**config.mk**
```make
export PLATFORM = ihp-sg13g2
export DESIGN_NAME = pipelined_popcount_acc
export DESIGN_NICKNAME = d
export VERILOG_FILES = /design/src/rtl/pipelined_popcount_acc.sv
export SDC_FILE = /design/constraint.sdc
export NUM_CORES = 1
export LEC_CHECK = 0
export ABC_AREA = 0
export BUFFER_PORTS_ARGS = -buffer_cell sg13g2_buf_4
export CAP_MARGIN = 20
export CORE_MARGIN = 20
export CORE_UTILIZATION = 25
export CTS_BUF_LIST = sg13g2_buf_8
export CTS_CLUSTER_DIAMETER = 40
export DETAILED_ROUTE_END_ITERATION = 16
export GPL_TIMING_DRIVEN = 0
export SYNTH_ARGS = -nofsm -noshare
export SYNTH_HDL_FRONTEND = slang
export SYNTH_SLANG_ARGS = --single-unit
export TNS_END_PERCENT = 5
```
**constraint.sdc**
```tcl
create_clock -name clk -period 3.6 [get_ports clk]
set_clock_uncertainty 0.15 [all_clocks]
set_input_delay 0 -clock clk [delete_from_list [all_inputs] [get_ports clk]]
set_output_delay 0 -clock clk [all_outputs]
set_load 0.05 [all_outputs]
```
**src/rtl/pipelined_popcount_acc.sv**
```systemverilog
// Pipelined ones-counter: a 3:2 counter layer feeds LAT-1 register stages and a final
// stage that either reports the per-beat count or accumulates it over a packet with saturation.
module pipelined_popcount_acc #(
    parameter int N     = 15,
    parameter int LAT   = 2,
    parameter int ACC_W = 16
) (
    input  logic             clk,
    input  logic             rst_n,
    input  logic             in_valid,
    output logic             in_ready,
    input  logic [N-1:0]     in_data,
    input  logic             in_mode,
    input  logic             in_last,
    output logic             out_valid,
    input  logic             out_ready,
    output logic [ACC_W-1:0] out_count,
    output logic             out_mode,
    output logic             out_ovf
);
    localparam int G  = (N + 2) / 3;
    localparam int PW = 2 * G;

    generate
        if (N < 3 || N > 64) begin : g_bad_n
            $error("pipelined_popcount_acc: N must be in 3..64");
        end
        if (LAT < 1 || LAT > 4) begin : g_bad_lat
            $error("pipelined_popcount_acc: LAT must be in 1..4");
        end
        if (ACC_W < $clog2(N + 1)) begin : g_bad_acc_w
            $error("pipelined_popcount_acc: ACC_W too narrow for N");
        end
    endgenerate

    // Handshake: a beat moves on in_valid & in_ready, a result on out_valid & out_ready.
    // A held result (out_valid & ~out_ready) freezes every stage and deasserts in_ready.
    logic stall;
    logic accept;
    assign stall    = out_valid & ~out_ready;
    assign in_ready = ~stall;
    assign accept   = in_valid & in_ready;

    function automatic logic [1:0] csa3(input logic a, input logic b, input logic c);
        return {(a & b) | (a & c) | (b & c), a ^ b ^ c};
    endfunction

    logic [3*G-1:0] padded;
    logic [PW-1:0]  fa_vec;
    assign padded = (3*G)'(in_data);

    always_comb begin
        fa_vec = '0;
        for (int g = 0; g < G; g++) begin
            fa_vec[2*g +: 2] = csa3(padded[3*g], padded[3*g+1], padded[3*g+2]);
        end
    end

    logic          fin_vld;
    logic          fin_mode;
    logic          fin_last;
    logic [PW-1:0] fin_part;

    generate
        if (LAT == 1) begin : g_direct
            assign fin_vld  = accept;
            assign fin_mode = in_mode;
            assign fin_last = in_last;
            assign fin_part = fa_vec;
        end else begin : g_pipe
            localparam int S = LAT - 1;
            logic          st_vld  [S];
            logic          st_mode [S];
            logic          st_last [S];
            logic [PW-1:0] st_part [S];

            always_ff @(posedge clk or negedge rst_n) begin
                if (!rst_n) begin
                    for (int i = 0; i < S; i++) begin
                        st_vld[i]  <= 1'b0;
                        st_mode[i] <= 1'b0;
                        st_last[i] <= 1'b0;
                        st_part[i] <= '0;
                    end
                end else if (!stall) begin
                    st_vld[0]  <= accept;
                    st_mode[0] <= in_mode;
                    st_last[0] <= in_last;
                    st_part[0] <= fa_vec;
                    for (int i = 1; i < S; i++) begin
                        st_vld[i]  <= st_vld[i-1];
                        st_mode[i] <= st_mode[i-1];
                        st_last[i] <= st_last[i-1];
                        st_part[i] <= st_part[i-1];
                    end
                end
            end

            assign fin_vld  = st_vld[S-1];
            assign fin_mode = st_mode[S-1];
            assign fin_last = st_last[S-1];
            assign fin_part = st_part[S-1];
        end
    endgenerate

    logic [ACC_W-1:0] pc;
    always_comb begin
        pc = '0;
        for (int g = 0; g < G; g++) begin
            pc = pc + ACC_W'(fin_part[2*g +: 2]);
        end
    end

    logic [ACC_W-1:0] acc;
    logic             ovf_flag;
    logic [ACC_W:0]   sum;
    logic [ACC_W-1:0] sat_sum;
    logic             ovf_next;

    // Adding non-negative counts is monotonic, so clamping each step gives the clamped total.
    assign sum      = {1'b0, acc} + {1'b0, pc};
    assign sat_sum  = sum[ACC_W] ? '1 : sum[ACC_W-1:0];
    assign ovf_next = ovf_flag | sum[ACC_W];

    always_ff @(posedge clk or negedge rst_n) begin
        if (!rst_n) begin
            out_valid <= 1'b0;
            out_count <= '0;
            out_mode  <= 1'b0;
            out_ovf   <= 1'b0;
            acc       <= '0;
            ovf_flag  <= 1'b0;
        end else if (!stall) begin
            out_valid <= 1'b0;
            if (fin_vld) begin
                if (!fin_mode) begin
                    out_valid <= 1'b1;
                    out_count <= pc;
                    out_mode  <= 1'b0;
                    out_ovf   <= 1'b0;
                end else if (fin_last) begin
                    out_valid <= 1'b1;
                    out_count <= sat_sum;
                    out_mode  <= 1'b1;
                    out_ovf   <= ovf_next;
                    acc       <= '0;
                    ovf_flag  <= 1'b0;
                end else begin
                    acc      <= sat_sum;
                    ovf_flag <= ovf_next;
                end
            end
        end
    end

endmodule

```
**ihp-sg13g2_excerpts/config.mk**
```make
# Some lines of ihp-sg13g2/config.mk
# The design's config.mk overrides what is set with ?=.
export DONT_USE_CELLS += \
sg13g2_lgcp_1 \
sg13g2_sighold \
sg13g2_slgcp_1 \
sg13g2_dfrbp_2
export MIN_ROUTING_LAYER    ?= Metal2
export MAX_ROUTING_LAYER    ?= Metal5
```
**ihp-sg13g2_excerpts/tech.lef**
```lef
# Some lines of ihp-sg13g2/lef/sg13g2_tech.lef
LAYER Metal1
  TYPE ROUTING ;
  DIRECTION HORIZONTAL ;
  PITCH 0.42 ;
  WIDTH 0.16 ;
END Metal1
LAYER Metal2
  TYPE ROUTING ;
  DIRECTION VERTICAL ;
  PITCH 0.48 ;
  WIDTH 0.20 ;
END Metal2
LAYER Metal3
  TYPE ROUTING ;
  DIRECTION HORIZONTAL ;
  PITCH 0.42 ;
  WIDTH 0.20 ;
END Metal3
LAYER Metal4
  TYPE ROUTING ;
  DIRECTION VERTICAL ;
  PITCH 0.48 ;
  WIDTH 0.20 ;
END Metal4
LAYER Metal5
  TYPE ROUTING ;
  DIRECTION HORIZONTAL ;
  PITCH 0.42 ;
  WIDTH 0.20 ;
END Metal5
# Some lines of ihp-sg13g2/lef/sg13g2_stdcell.lef
SITE CoreSite
  CLASS CORE ;
  SIZE 0.48 BY 3.78 ;
END CoreSite
```
**ihp-sg13g2_excerpts/setRC.tcl**
```tcl
# Some lines of ihp-sg13g2/setRC.tcl
# kohm/um and pF/um, for estimates until the routed wires are extracted.
set_layer_rc -layer Metal2 -resistance 2.53519E-03 -capacitance 1.69121E-04
set_layer_rc -layer Metal3 -resistance 1.54329E-03 -capacitance 1.82832E-04
set_layer_rc -layer Metal4 -resistance 6.31424E-04 -capacitance 1.66454E-04
set_layer_rc -layer Metal5 -resistance 6.84051E-04 -capacitance 8.57431E-05
set_wire_rc -signal -resistance 2.07259E-03 -capacitance 1.73072E-04
set_wire_rc -clock -resistance 2.48603E-03 -capacitance 1.44812E-04
```
**ihp-sg13g2_excerpts/cells.lib**
```liberty
/* An excerpt, not the whole library; the values are those that the flow read. Cells: for some kinds
   of gate, the type with the most instances after synthesis of run 1. Some cells of the worst setup
   path after synthesis of run 1 are included. Delay tables are given for some arcs of that path.
   Everything else is left out. */
/* ihp-sg13g2/lib/sg13g2_stdcell_typ_1p20V_25C.lib */
library (sg13g2_stdcell_typ_1p20V_25C) {
  delay_model : table_lookup;
  capacitive_load_unit (1,pf);
  leakage_power_unit : "1pW";
  time_unit : "1ns";
  voltage_unit : "1V";
  nom_temperature : 25;
  nom_voltage : 1.2;
  operating_conditions (sg13g2_stdcell_typ_1p20V_25C) {
    process : 1;
    temperature : 25;
    voltage : 1.2;
  }
  lu_table_template (TIMING_DELAY_7x7ds1) {
    variable_1 : input_net_transition;
    variable_2 : total_output_net_capacitance;
  }
  cell (sg13g2_and4_1) {
    area : 14.5152;
    pin (X) {
      direction : "output";
      function : "(A*B*C*D)";
      timing () {
        related_pin : "C";
        timing_sense : positive_unate;
        timing_type : combinational;
        cell_rise (TIMING_DELAY_7x7ds1) {
          index_1 ("0.0186, 0.0966, 0.174, 0.3294, 0.6408, 1.263, 2.5074");
          index_2 ("0.001, 0.0234, 0.039, 0.0648, 0.108, 0.18, 0.3");
          values ( \
            "0.135677, 0.218892, 0.264012, 0.336482, 0.456441, 0.65585, 0.988265", \
            "0.163985, 0.247489, 0.292928, 0.36531, 0.48539, 0.684994, 1.01794", \
            "0.185561, 0.270213, 0.315775, 0.388469, 0.508559, 0.708161, 1.04128", \
            "0.219531, 0.307341, 0.353256, 0.42628, 0.546785, 0.74646, 1.07889", \
            "0.270197, 0.363509, 0.410133, 0.483019, 0.603446, 0.803371, 1.13614", \
            "0.337828, 0.445484, 0.495133, 0.56716, 0.688023, 0.887675, 1.21953", \
            "0.431613, 0.562597, 0.6174, 0.694354, 0.817206, 1.01706, 1.35046" \
          );
        }
      }
    }
    pin (A) {
      direction : "input";
      capacitance : 0.00236977;
    }
    pin (B) {
      direction : "input";
      capacitance : 0.00249579;
    }
    pin (C) {
      direction : "input";
      capacitance : 0.00249119;
    }
    pin (D) {
      direction : "input";
      capacitance : 0.00249915;
    }
  }
  cell (sg13g2_dfrbpq_1) {
    area : 48.9888;
    cell_leakage_power : 510.516;
    pin (Q) {
      direction : "output";
      function : "IQ";
    }
    pin (CLK) {
      direction : "input";
      capacitance : 0.00276968;
    }
    pin (D) {
      direction : "input";
      capacitance : 0.00141962;
    }
    pin (RESET_B) {
      direction : "input";
      capacitance : 0.00508666;
    }
    ff (IQ,IQN) {
      clear : "RESET_B'";
      clocked_on : "CLK";
      next_state : "D";
    }
  }
  cell (sg13g2_nand2_1) {
    area : 7.2576;
    cell_leakage_power : 81.2456;
    pin (Y) {
      direction : "output";
      function : "!(A*B)";
    }
    pin (A) {
      direction : "input";
      capacitance : 0.00288593;
    }
    pin (B) {
      direction : "input";
      capacitance : 0.00297812;
    }
  }
  cell (sg13g2_nor2_1) {
    area : 7.2576;
    cell_leakage_power : 82.9235;
    pin (Y) {
      direction : "output";
      function : "!(A+B)";
    }
    pin (A) {
      direction : "input";
      capacitance : 0.00304068;
    }
    pin (B) {
      direction : "input";
      capacitance : 0.00291906;
    }
  }
  cell (sg13g2_nor3_2) {
    area : 16.3296;
    pin (Y) {
      direction : "output";
      function : "!(A+B+C)";
      timing () {
        related_pin : "C";
        timing_sense : negative_unate;
        timing_type : combinational;
        cell_fall (TIMING_DELAY_7x7ds1) {
          index_1 ("0.0186, 0.0966, 0.174, 0.3294, 0.6408, 1.263, 2.5074");
          index_2 ("0.001, 0.0468, 0.078, 0.1296, 0.216, 0.36, 0.6");
          values ( \
            "0.0219158, 0.0750388, 0.109612, 0.166759, 0.262387, 0.421814, 0.687382", \
            "0.0433905, 0.121461, 0.158881, 0.217158, 0.312757, 0.472176, 0.737876", \
            "0.0543906, 0.156197, 0.200116, 0.263631, 0.361862, 0.52141, 0.786924", \
            "0.0677191, 0.208145, 0.264289, 0.341338, 0.451942, 0.617763, 0.884254", \
            "0.0840272, 0.283749, 0.360884, 0.462441, 0.600295, 0.792951, 1.07718", \
            "0.100625, 0.386853, 0.497984, 0.638178, 0.825801, 1.07197, 1.41163", \
            "0.110892, 0.514108, 0.677646, 0.884244, 1.14497, 1.48558, 1.93061" \
          );
        }
      }
    }
    pin (A) {
      direction : "input";
      capacitance : 0.00575969;
    }
    pin (B) {
      direction : "input";
      capacitance : 0.0057518;
    }
    pin (C) {
      direction : "input";
      capacitance : 0.00557185;
    }
  }
  cell (sg13g2_o21ai_1) {
    area : 9.072;
    cell_leakage_power : 126.64;
    pin (Y) {
      direction : "output";
      function : "!((A1+A2)*B1)";
    }
    pin (A1) {
      direction : "input";
      capacitance : 0.00337155;
    }
    pin (A2) {
      direction : "input";
      capacitance : 0.0033406;
    }
    pin (B1) {
      direction : "input";
      capacitance : 0.00320963;
    }
  }
}
```
## Word level (Yosys, flattened, before mapping)

Index checks and enable logic that the tools add are counted.
Widths: inputs -> output; s select.

- Add/subtract/negate cells: 5
- Eq/ne operators: 1
- Multiplexer cells: 12
- Bitwise gates (word level): 40
- Reductions and logical operators: 2

Operator list:

| kind | number |
|---|---|
| $mux 16 | 4 |
| $add 16x6->17 | 1 |
| $and 1x1->1 | 17 |
| $or 1x1->1 | 11 |
| $xor 1x1->1 | 10 |
| $mux 1 | 8 |
| $add 5x2->6 | 1 |
| $reduce_and 3->1 | 2 |
| $add 4x2->5 | 1 |
| $add 3x2->4 | 1 |
| $add 2x2->3 | 1 |
| $ne 2x1->1 const B | 1 |
| $not 1->1 | 2 |

- Bits in registers: 49
- Input bits: 21
- Word-level logic and storage cells: 70

## Longest topological paths before layout

Gate-level depths: netlist of run 1.

- Depth in word-level cells: 8
- Gate-level depth with buffers: 16
- Gate-level depth less buffers: 10

## Worst setup path after synthesis of run 1

No wires, ideal clock.

- Kind: register to register
- Start: register g_pipe.st_part, in the netlist fin_part[5]
- End: register acc[13]
- Setup time: 0.125 ns
- Arrival time: 1.988 ns
- Required time: 3.325 ns
- Setup slack: 1.337 ns
- Stages on the path, launching flop included: 15
- Buffers on the path: 4
- Period minus slack after synthesis: 2.263 ns
- Cells stage by stage: dfrbpq_1 > buf_8 > xor2_1 > xnor2_1 > mux2_1 > or2_1 > a221oi_1 > buf_2 > o21ai_1 > buf_4 > and4_1 > buf_4 > nor4_2 > and4_1 > nor3_2

- Word-level cells in the longest chain between the ends: 6

RTL lines:

| what | RTL line | text |
|---|---|---|
| start, declared | 75 | `logic [PW-1:0] st_part [S];` |
| start signal, assigned by index | 94 | `st_part[i] <= st_part[i-1];` |
| $add 3x2->4 | 110 | `pc = pc + ACC_W'(fin_part[2*g +: 2]);` |
| $add 4x2->5 | 110 |  |
| $add 5x2->6 | 110 |  |
| $add 16x6->17 | 121 | `assign sum = {1'b0, acc} + {1'b0, pc};` |
| $mux 16 | 122 | `assign sat_sum = sum[ACC_W] ? '1 : sum[ACC_W-1:0];` |
| $mux 16 | 141 | `end else if (fin_last) begin` |
| end signal, assigned | 149 | `acc <= sat_sum;` |
| end, declared | 114 | `logic [ACC_W-1:0] acc;` |

Every way passes these cells.
A chain may end at the register's enable or synchronous reset.

## Worst setup path in the final report of run 1

- Start: register g_pipe.st_part, in the netlist fin_part[1]
- End: register acc[9]

- Word-level cells in the longest chain between the ends: 7

RTL lines:

| what | RTL line |
|---|---|
| $add 2x2->3 | 110 |
| $add 3x2->4 | 110 |
| $add 4x2->5 | 110 |
| $add 5x2->6 | 110 |
| $add 16x6->17 | 121 |
| $mux 16 | 122 |
| $mux 16 | 141 |

Every way passes these cells.

## Use of the excerpt's cells after synthesis of run 1

Instances and area:

| library cell | number | area (sq um) |
|---|---|---|
| dfrbpq_1 | 49 | 2400.5 |
| o21ai_1 | 39 | 353.8 |
| nand2_1 | 36 | 261.3 |
| nor2_1 | 26 | 188.7 |
| and4_1 | 6 | 87.1 |
| nor3_2 | 2 | 32.7 |
| types not in the excerpt (27) | 258 | 2739.2 |
| total | 416 | 6063.2 |

## Cell delays on the worst setup path before layout of run 1

No wires, ideal clock.

- Kind: register to register
- Launch clock arrival: 0.0000 ns

Arcs:

| library cell | arc | edge in and out | input transition (ns) | fanout | load (pF) | cell delay (ns) |
|---|---|---|---|---|---|---|
| dfrbpq_1 | CLK->Q | rise->rise | 0.0000 | 1 | 0.0087 | 0.1698 |
| buf_8 | A->X | rise->rise | 0.0467 | 8 | 0.0260 | 0.0794 |
| xor2_1 | A->X | rise->rise | 0.0277 | 1 | 0.0056 | 0.1039 |
| xnor2_1 | A->Y | rise->rise | 0.0752 | 5 | 0.0213 | 0.1973 |
| mux2_1 | S->X | rise->fall | 0.2052 | 2 | 0.0054 | 0.2124 |
| or2_1 | A->X | fall->fall | 0.0426 | 2 | 0.0080 | 0.1220 |
| a221oi_1 | B1->Y | fall->rise | 0.0427 | 1 | 0.0027 | 0.1186 |
| buf_2 | A->X | rise->rise | 0.1039 | 4 | 0.0195 | 0.1246 |
| o21ai_1 | B1->Y | rise->fall | 0.0535 | 1 | 0.0036 | 0.0516 |
| buf_4 | A->X | fall->fall | 0.0464 | 6 | 0.0160 | 0.0863 |
| and4_1 | C->X | fall->fall | 0.0282 | 1 | 0.0036 | 0.0844 |
| buf_4 | A->X | fall->fall | 0.0268 | 4 | 0.0148 | 0.0760 |
| nor4_2 | B->Y | fall->rise | 0.0267 | 10 | 0.0316 | 0.2930 |
| and4_1 | C->X | rise->rise | 0.3222 | 1 | 0.0057 | 0.2365 |
| nor3_2 | C->Y | rise->fall | 0.0538 | 1 | 0.0014 | 0.0322 |

- Arrival time: 1.9880 ns
- Required time: 3.3245 ns
- Setup slack: 1.3365 ns

==> results by group, run 1 <==
Worst setup path
  • Worst R2R Setup Slack: 0.57 ns
  • Signal arrival time at the worst endpoint: 2.92 ns
  • Critical path fanouts, max: 8
  • Kind of end point of the critical path: register
  • Required time reported for the critical path endpoint: 3.49 ns
  • Slowest cell on the critical path: xnor2_1
  • Beginning of the worst register-to-register path: fin_part[1]
  • Type of origin of the critical path: register
  • CP peak stage delay: 0.25 ns
  • Terminus of the critical flop-to-flop path: acc[9]
  • Path depth of the worst reg2reg path: 17
  • Sum of buffers and inverters on the critical path: 7
  • Kind of cell adding the most delay to the critical path: buffers and inverters
  • Critical path type: reg2reg
  • Sequence of cells on the critical path: buf_4, buf_1, xnor2_1, xnor2_1, xnor2_1, o21ai_1, nand3_1, a221oi_1, buf_2, buf_1, nand4_1, buf_4, a22oi_1, buf_8, buf_1, nor2b_1, a221oi_1

Routing
  • # DRC: 0
  • Detail-routed via count per cell: 6.35
  • Number of vias in the routed layout: 3363
  • Count of TritonRoute iterations in the first routing pass: 4
  • Final WL: 13700 microns
  • Routed len/inst: 25.8 microns
  • DRC marker count from the first detailed-route iteration: 141
  • Post-route ant nets: 0

Global route
  • Via count of the first global-routing pass: 3362
  • Pin count of the biggest net entering global routing: 9
  • Number of antenna violations at the first check in global routing: 0
  • Aggregate global routing overflow: 0
  • Wire length of the first global-routing pass: 21400 microns
  • Overall Global Routing Usage: 4.78%

Final layout
  • Area occupied by registers: 2400 sq um
  • Number of fill cells: 1561
  • Most common cell after layout, fill and taps aside: buf_1
  • Most frequent cells in the layout: 54 x buf_1, 49 x dfrbpq_1, 47 x buf_4, 39 x o21ai_1, 36 x nand2_1
  • Layout cell share with drive strength beyond 1: 13.2%
  • Synth-to-layout area growth: 25.0%
  • Count of inserted antenna diode cells: 0
  • Final-stage net count: 546
  • Multi-input gate area: 3170 sq um

Synthesis
  • Syn. warnings: 1
  • Mapped Nets: 437
  • #FFs+latches synth: 49
  • Per-instance average area after synthesis: 14.6 sq um
  • Flip-flop cell with the highest count after synthesis: dfrbpq_1
  • Post-synth top area share: 39.6%
  • Synth unique cells: 33
  • Yosys top cell by area: dfrbpq_1
  • Post-synth design cell area: 6060 sq um
  • Synthesized netlist cell count: 416
  • Cells taking the most area after synthesis: dfrbpq_1 40%, o21ai_1 5.8%, nand2_1 4.3%
  • Sequential area share after synthesis: 39.6%

Timing
  • Final number of setup-violating endpoints: 0
  • Number of max-slew violations in the final report: 0
  • Share of the clock period used by the worst path after layout: 84.1%
  • RSZ-0062 raised after global routing: false
  • Number of endpoints with negative hold slack in the final report: 0
  • Slew @ Worst Pin: 0.391 ns
  • Worst-case headroom to the max-slew limit: 84.4%
  • Max-fanout violation count: 0
  • Min setup slack post-route: 0.573 ns
  • Max Fclk: 0.330 GHz
  • Setup TNS: 0 ns
  • Minimum clock period after layout: 3.03 ns

Clock network
  • Clock latency on the worst-skew pair: 0.18 ns
  • H-tree levels: 3
  • Clock transition at the registers of the reported paths: 0.03 ns
  • TritonCTS clock tree: done
  • Quantity of gates resized following cts: 0
  • Number of setup buffers added after CTS: 0
  • Number of clock sinks: 49
  • Cts bufs inserted: 9
  • Clk Tree Root Cell: buf_8
  • Maximum number of buffers from clock root to sink: 2

Placed design
  • DP Worst Slack: 0.640 ns
  • Gp weighted congestion: 0.517
  • DP Wirelength: 10400 microns
  • Count of buffers from port buffering: 40

Floorplanning
  • Num ports: 41
  • Chip Height: 196 microns
  • Number of standard-cell rows in the floorplan: 40
  • Initial cell density of the core: 25.8%
  • DIE WIDTH: 196 microns
  • Tap cells: 0
  • Area of the core: 23500 sq um
  • Die area: 38300 sq um

Power
  • Static leakage power: 1040 nW
  • Power per cell area: 312 nW/um^2
  • Peak ir drop on the vdd network: 2.91 mV

Run status
  • Run status: finished, final reports clean

Hold path
  • Worst min-delay path category: in2async

Job
  • MaxCap Viol Count: 0
-- worst register-to-register path, stage by stage, from the launching register on --
cell,delay [ns]
dfrbpq_1,0.17
buf_4,0.08
buf_1,0.15
xnor2_1,0.13
xnor2_1,0.25
xnor2_1,0.15
o21ai_1,0.20
nand3_1,0.11
a221oi_1,0.21
buf_2,0.14
buf_1,0.18
nand4_1,0.16
buf_4,0.13
a22oi_1,0.17
buf_8,0.13
buf_1,0.16
nor2b_1,0.14
a221oi_1,0.09
-- Yosys cell counts, types with 4 or more instances --
cell and number:
dfrbpq_1 49, o21ai_1 39, nand2_1 36, nor2_1 26
buf_1 25, nand3_1 24, inv_1 22, a21oi_1 20
nor3_1 17, xnor2_1 17, a22oi_1 15, a21o_1 12
nand4_1 12, and2_1 11, and3_1 9, a221oi_1 8
buf_4 7, or2_1 7, xor2_1 7, and4_1 6
mux2_1 6, nand3b_1 6, nor2b_1 6, nor4_1 6
buf_2 5, nand2b_1 4, or3_1 4
-- layout make-up --
type / count / area share [%]
buffer: 39 / 4.96
clock buffer: 9 / 2.80
clock inverter: 7 / 0.503
inverter: 22 / 1.58
multi-input combinational: 306 / 41.8
sequential: 49 / 31.7
timing repair buffer: 98 / 16.7
-- per-layer routing --
metal / track usage [%] / routed length [microns] / vias up
Metal1: - / - / 1729
Metal2: 11.9 / 7120 / 1556
Metal3: 7.66 / 6090 / 78
Metal4: 0 / 436 / 0
Metal5: 0 / 0 / -
-- power by group --
part           switching (W)  internal (W)
Sequential         0.0000543      0.000897
Combinational       0.000601      0.000470
Clock               0.000153      0.000190
-- worst max-delay path by stage --
stage | from | end | depth (start not counted)
floorplan | fin_part[5] | acc[13] | 14
global placement | fin_part[2] | acc[13] | 13
detailed placement | fin_part[1] | out_count[2] | 17
CTS | fin_part[1] | acc[9] | 17
global route | fin_part[1] | acc[9] | 17
finish | fin_part[1] | acc[9] | 17
-- cells by family (layout without fill, tap and decap cells) --
| group | count (synthesis) | count (layout) | share of synthesized area (%) |
|---|---|---|---|
| buf+inv | 61 | 175 | 8.17 |
| flops | 49 | 49 | 39.6 |
| compound gates | 96 | 96 | 16.4 |
| simple gates | 179 | 179 | 27.7 |
| xor+xnor | 24 | 24 | 5.75 |
| mux | 7 | 7 | 2.42 |
-- flip-flops by register name, indices dropped and copies added (netlist names) --
signal,cells
acc,16
fin_last,1
fin_mode,1
fin_part,10
fin_vld,1
out_count,16
out_mode,1
out_ovf,1
out_valid,1
ovf_flag,1
-- metrics by stage --
stage                     hold slack [ns]  instances  utilization [%]  instance area [sq um]  total power [W]
final                              0.0296        530             32.2                   7580          0.00237
after floorplan                   -0.0544        416                -                   6060          0.00172
after detailed placement           0.0155        485             29.2                   6850          0.00199
after CTS                          0.0327        530             32.2                   7580          0.00237
after global routing               0.0296        530             32.2                   7580          0.00249
after global placement             0.0131        456             28.3                   6640          0.00194
-- repair_timing --
| item | CTS | global route |
|---|---|---|
| endpoints found under the hold margin | 13 | 0 |
| setup endpoints to repair | 0 | 0 |
| hold buffers | 29 | 0 |
Power figures use the tool's default switching activity.
==> run 2, diff against run 1 <==
clock period = 3.1 ns   (was 3.6 ns; I/O delays follow)
==> results by group, run 2 (synthesis results as in run 1) <==
Floorplanning
  • Chip Height: 196 microns
  • Num ports: 41
  • Die area: 38300 sq um
  • DIE WIDTH: 196 microns
  • Area of the core: 23500 sq um
  • Tap cells: 0
  • Initial cell density of the core: 25.8%
  • Number of standard-cell rows in the floorplan: 40

Placed design
  • Gp weighted congestion: 0.517
  • Cell area after placement: 6850 sq um
  • Count of buffers from port buffering: 40
  • DP Wirelength: 10400 microns

Run status
  • Run status: finished, final reports clean

Job
  • MaxCap Viol Count: 0

Final layout
  • Final-stage net count: 550
  • Layout cell share with drive strength beyond 1: 13.3%
  • Synth-to-layout area growth: 25.5%
  • Area occupied by registers: 2400 sq um
  • Count of inserted antenna diode cells: 0
  • Most common cell after layout, fill and taps aside: buf_1
  • Post-route design area: 7610 sq um
  • Utilization after layout: 32.4%
  • Number of fill cells: 1558
  • Most frequent cells in the layout: 57 x buf_1, 49 x dfrbpq_1, 47 x buf_4, 39 x o21ai_1, 36 x nand2_1
  • Multi-input gate area: 3170 sq um

Worst setup path
  • Kind of end point of the critical path: register
  • Type of origin of the critical path: register
  • Signal arrival time at the worst endpoint: 2.74 ns
  • Critical path type: reg2reg
  • Required time reported for the critical path endpoint: 2.99 ns
  • Critical path fanouts, max: 8

Routing
  • # DRC: 0
  • Count of TritonRoute iterations in the first routing pass: 4
  • Final WL: 13700 microns
  • Detail-routed via count per cell: 6.30
  • Routed len/inst: 25.7 microns
  • Number of vias in the routed layout: 3363
  • DRC marker count from the first detailed-route iteration: 123
  • Post-route ant nets: 0

Power
  • Peak ir drop on the vdd network: 3.22 mV
  • Power per cell area: 364 nW/um^2
  • Static leakage power: 1040 nW

Timing
  • RSZ-0062 raised after global routing: false
  • Slew @ Worst Pin: 0.386 ns
  • Worst hold margin: 0.0270 ns
  • Share of the clock period used by the worst path after layout: 91.9%
  • Max-fanout violation count: 0
  • Number of max-slew violations in the final report: 0
  • Number of endpoints with negative hold slack in the final report: 0
  • Final number of setup-violating endpoints: 0
  • Worst-case headroom to the max-slew limit: 84.6%
  • Max Fclk: 0.351 GHz
  • Minimum clock period after layout: 2.85 ns
  • Setup TNS: 0 ns

Hold path
  • Worst min-delay path category: in2async

Global route
  • Overall Global Routing Usage: 4.78%
  • Pin count of the biggest net entering global routing: 9
  • Aggregate global routing overflow: 0
  • Number of antenna violations at the first check in global routing: 0
  • Wire length of the first global-routing pass: 21400 microns
  • Via count of the first global-routing pass: 3362

Clock network
  • Clock latency on the worst-skew pair: 0.18 ns
  • Clk Tree Root Cell: buf_8
  • Maximum number of buffers from clock root to sink: 2
  • Clock transition at the registers of the reported paths: 0.03 ns
  • H-tree levels: 3
  • Cts bufs inserted: 9
  • TritonCTS clock tree: done
  • Number of clock sinks: 49
## run 2: through the flow
| step | worst slack, ns | power (W) | instances |
|---|---|---|---|
| floorplan | 0.837 | 0.00200 | 416 |
| global placement | 0.600 | 0.00225 | 456 |
| detailed placement | 0.140 | 0.00231 | 485 |
| CTS | 0.104 | 0.00275 | 530 |
| global route | 0.0253 | 0.00292 | 534 |
| finish | 0.252 | 0.00277 | 534 |
## run 2: worst paths after layout
kind,slack (ns),cells after the start,from,to
min in group clk,0.05,5,out_ready,fin_part[9]
setup / recovery,0.25,17,fin_part[1],acc[9]
max in group asynchronous,1.96,5,rst_n,out_count[15]
hold / removal,0.03,2,rst_n,out_count[6]
setup reg to reg,0.25,17,fin_part[1],acc[9]
hold reg to reg,0.14,2,out_count[15],out_count[15]
## run 2: what timing repair did
action / CTS / global route
endpoints found under the hold margin: 13 / 0
setup endpoints to repair: 0 / 7
setup buffers: 0 / 4
resized for setup: 0 / 1
hold buffers: 29 / 0
## run 2: power breakdown
part	internal [W]	switching [W]	total, W
clock	0.000221	0.000178	0.000400
combinational	0.000559	0.000704	0.00126
sequential	0.00104	0.0000631	0.00110
total	0.00182	0.000945	0.00277
## run 2: routing by layer
| metal | wire length [microns] | GRT usage, % | up-vias |
|---|---|---|---|
| Metal5 | 30 | 0 | - |
| Metal4 | 394 | 0 | 2 |
| Metal3 | 6090 | 7.66 | 71 |
| Metal2 | 7210 | 11.9 | 1556 |
| Metal1 | - | - | 1734 |
## run 2: worst max-delay path, cell delays in order, from the launching register on
cell	delay (ns)
dfrbpq_1	0.17
buf_4	0.08
buf_1	0.15
xnor2_1	0.13
xnor2_1	0.16
xnor2_1	0.12
o21ai_1	0.19
nand3_1	0.11
a221oi_1	0.23
buf_2	0.14
buf_2	0.13
nand4_1	0.13
buf_4	0.12
a22oi_1	0.17
buf_8	0.13
buf_1	0.16
nor2b_1	0.14
a221oi_1	0.08
## run 2: cell type report
class | instances | area share (%)
Sequential cell | 49 | 31.5
Timing Repair Buffer | 102 | 17.0
Buffer | 39 | 4.94
Clock inverter | 7 | 0.501
Multi-Input combinational cell | 306 | 41.6
Clock buffer | 9 | 2.79
Inverter | 22 | 1.57
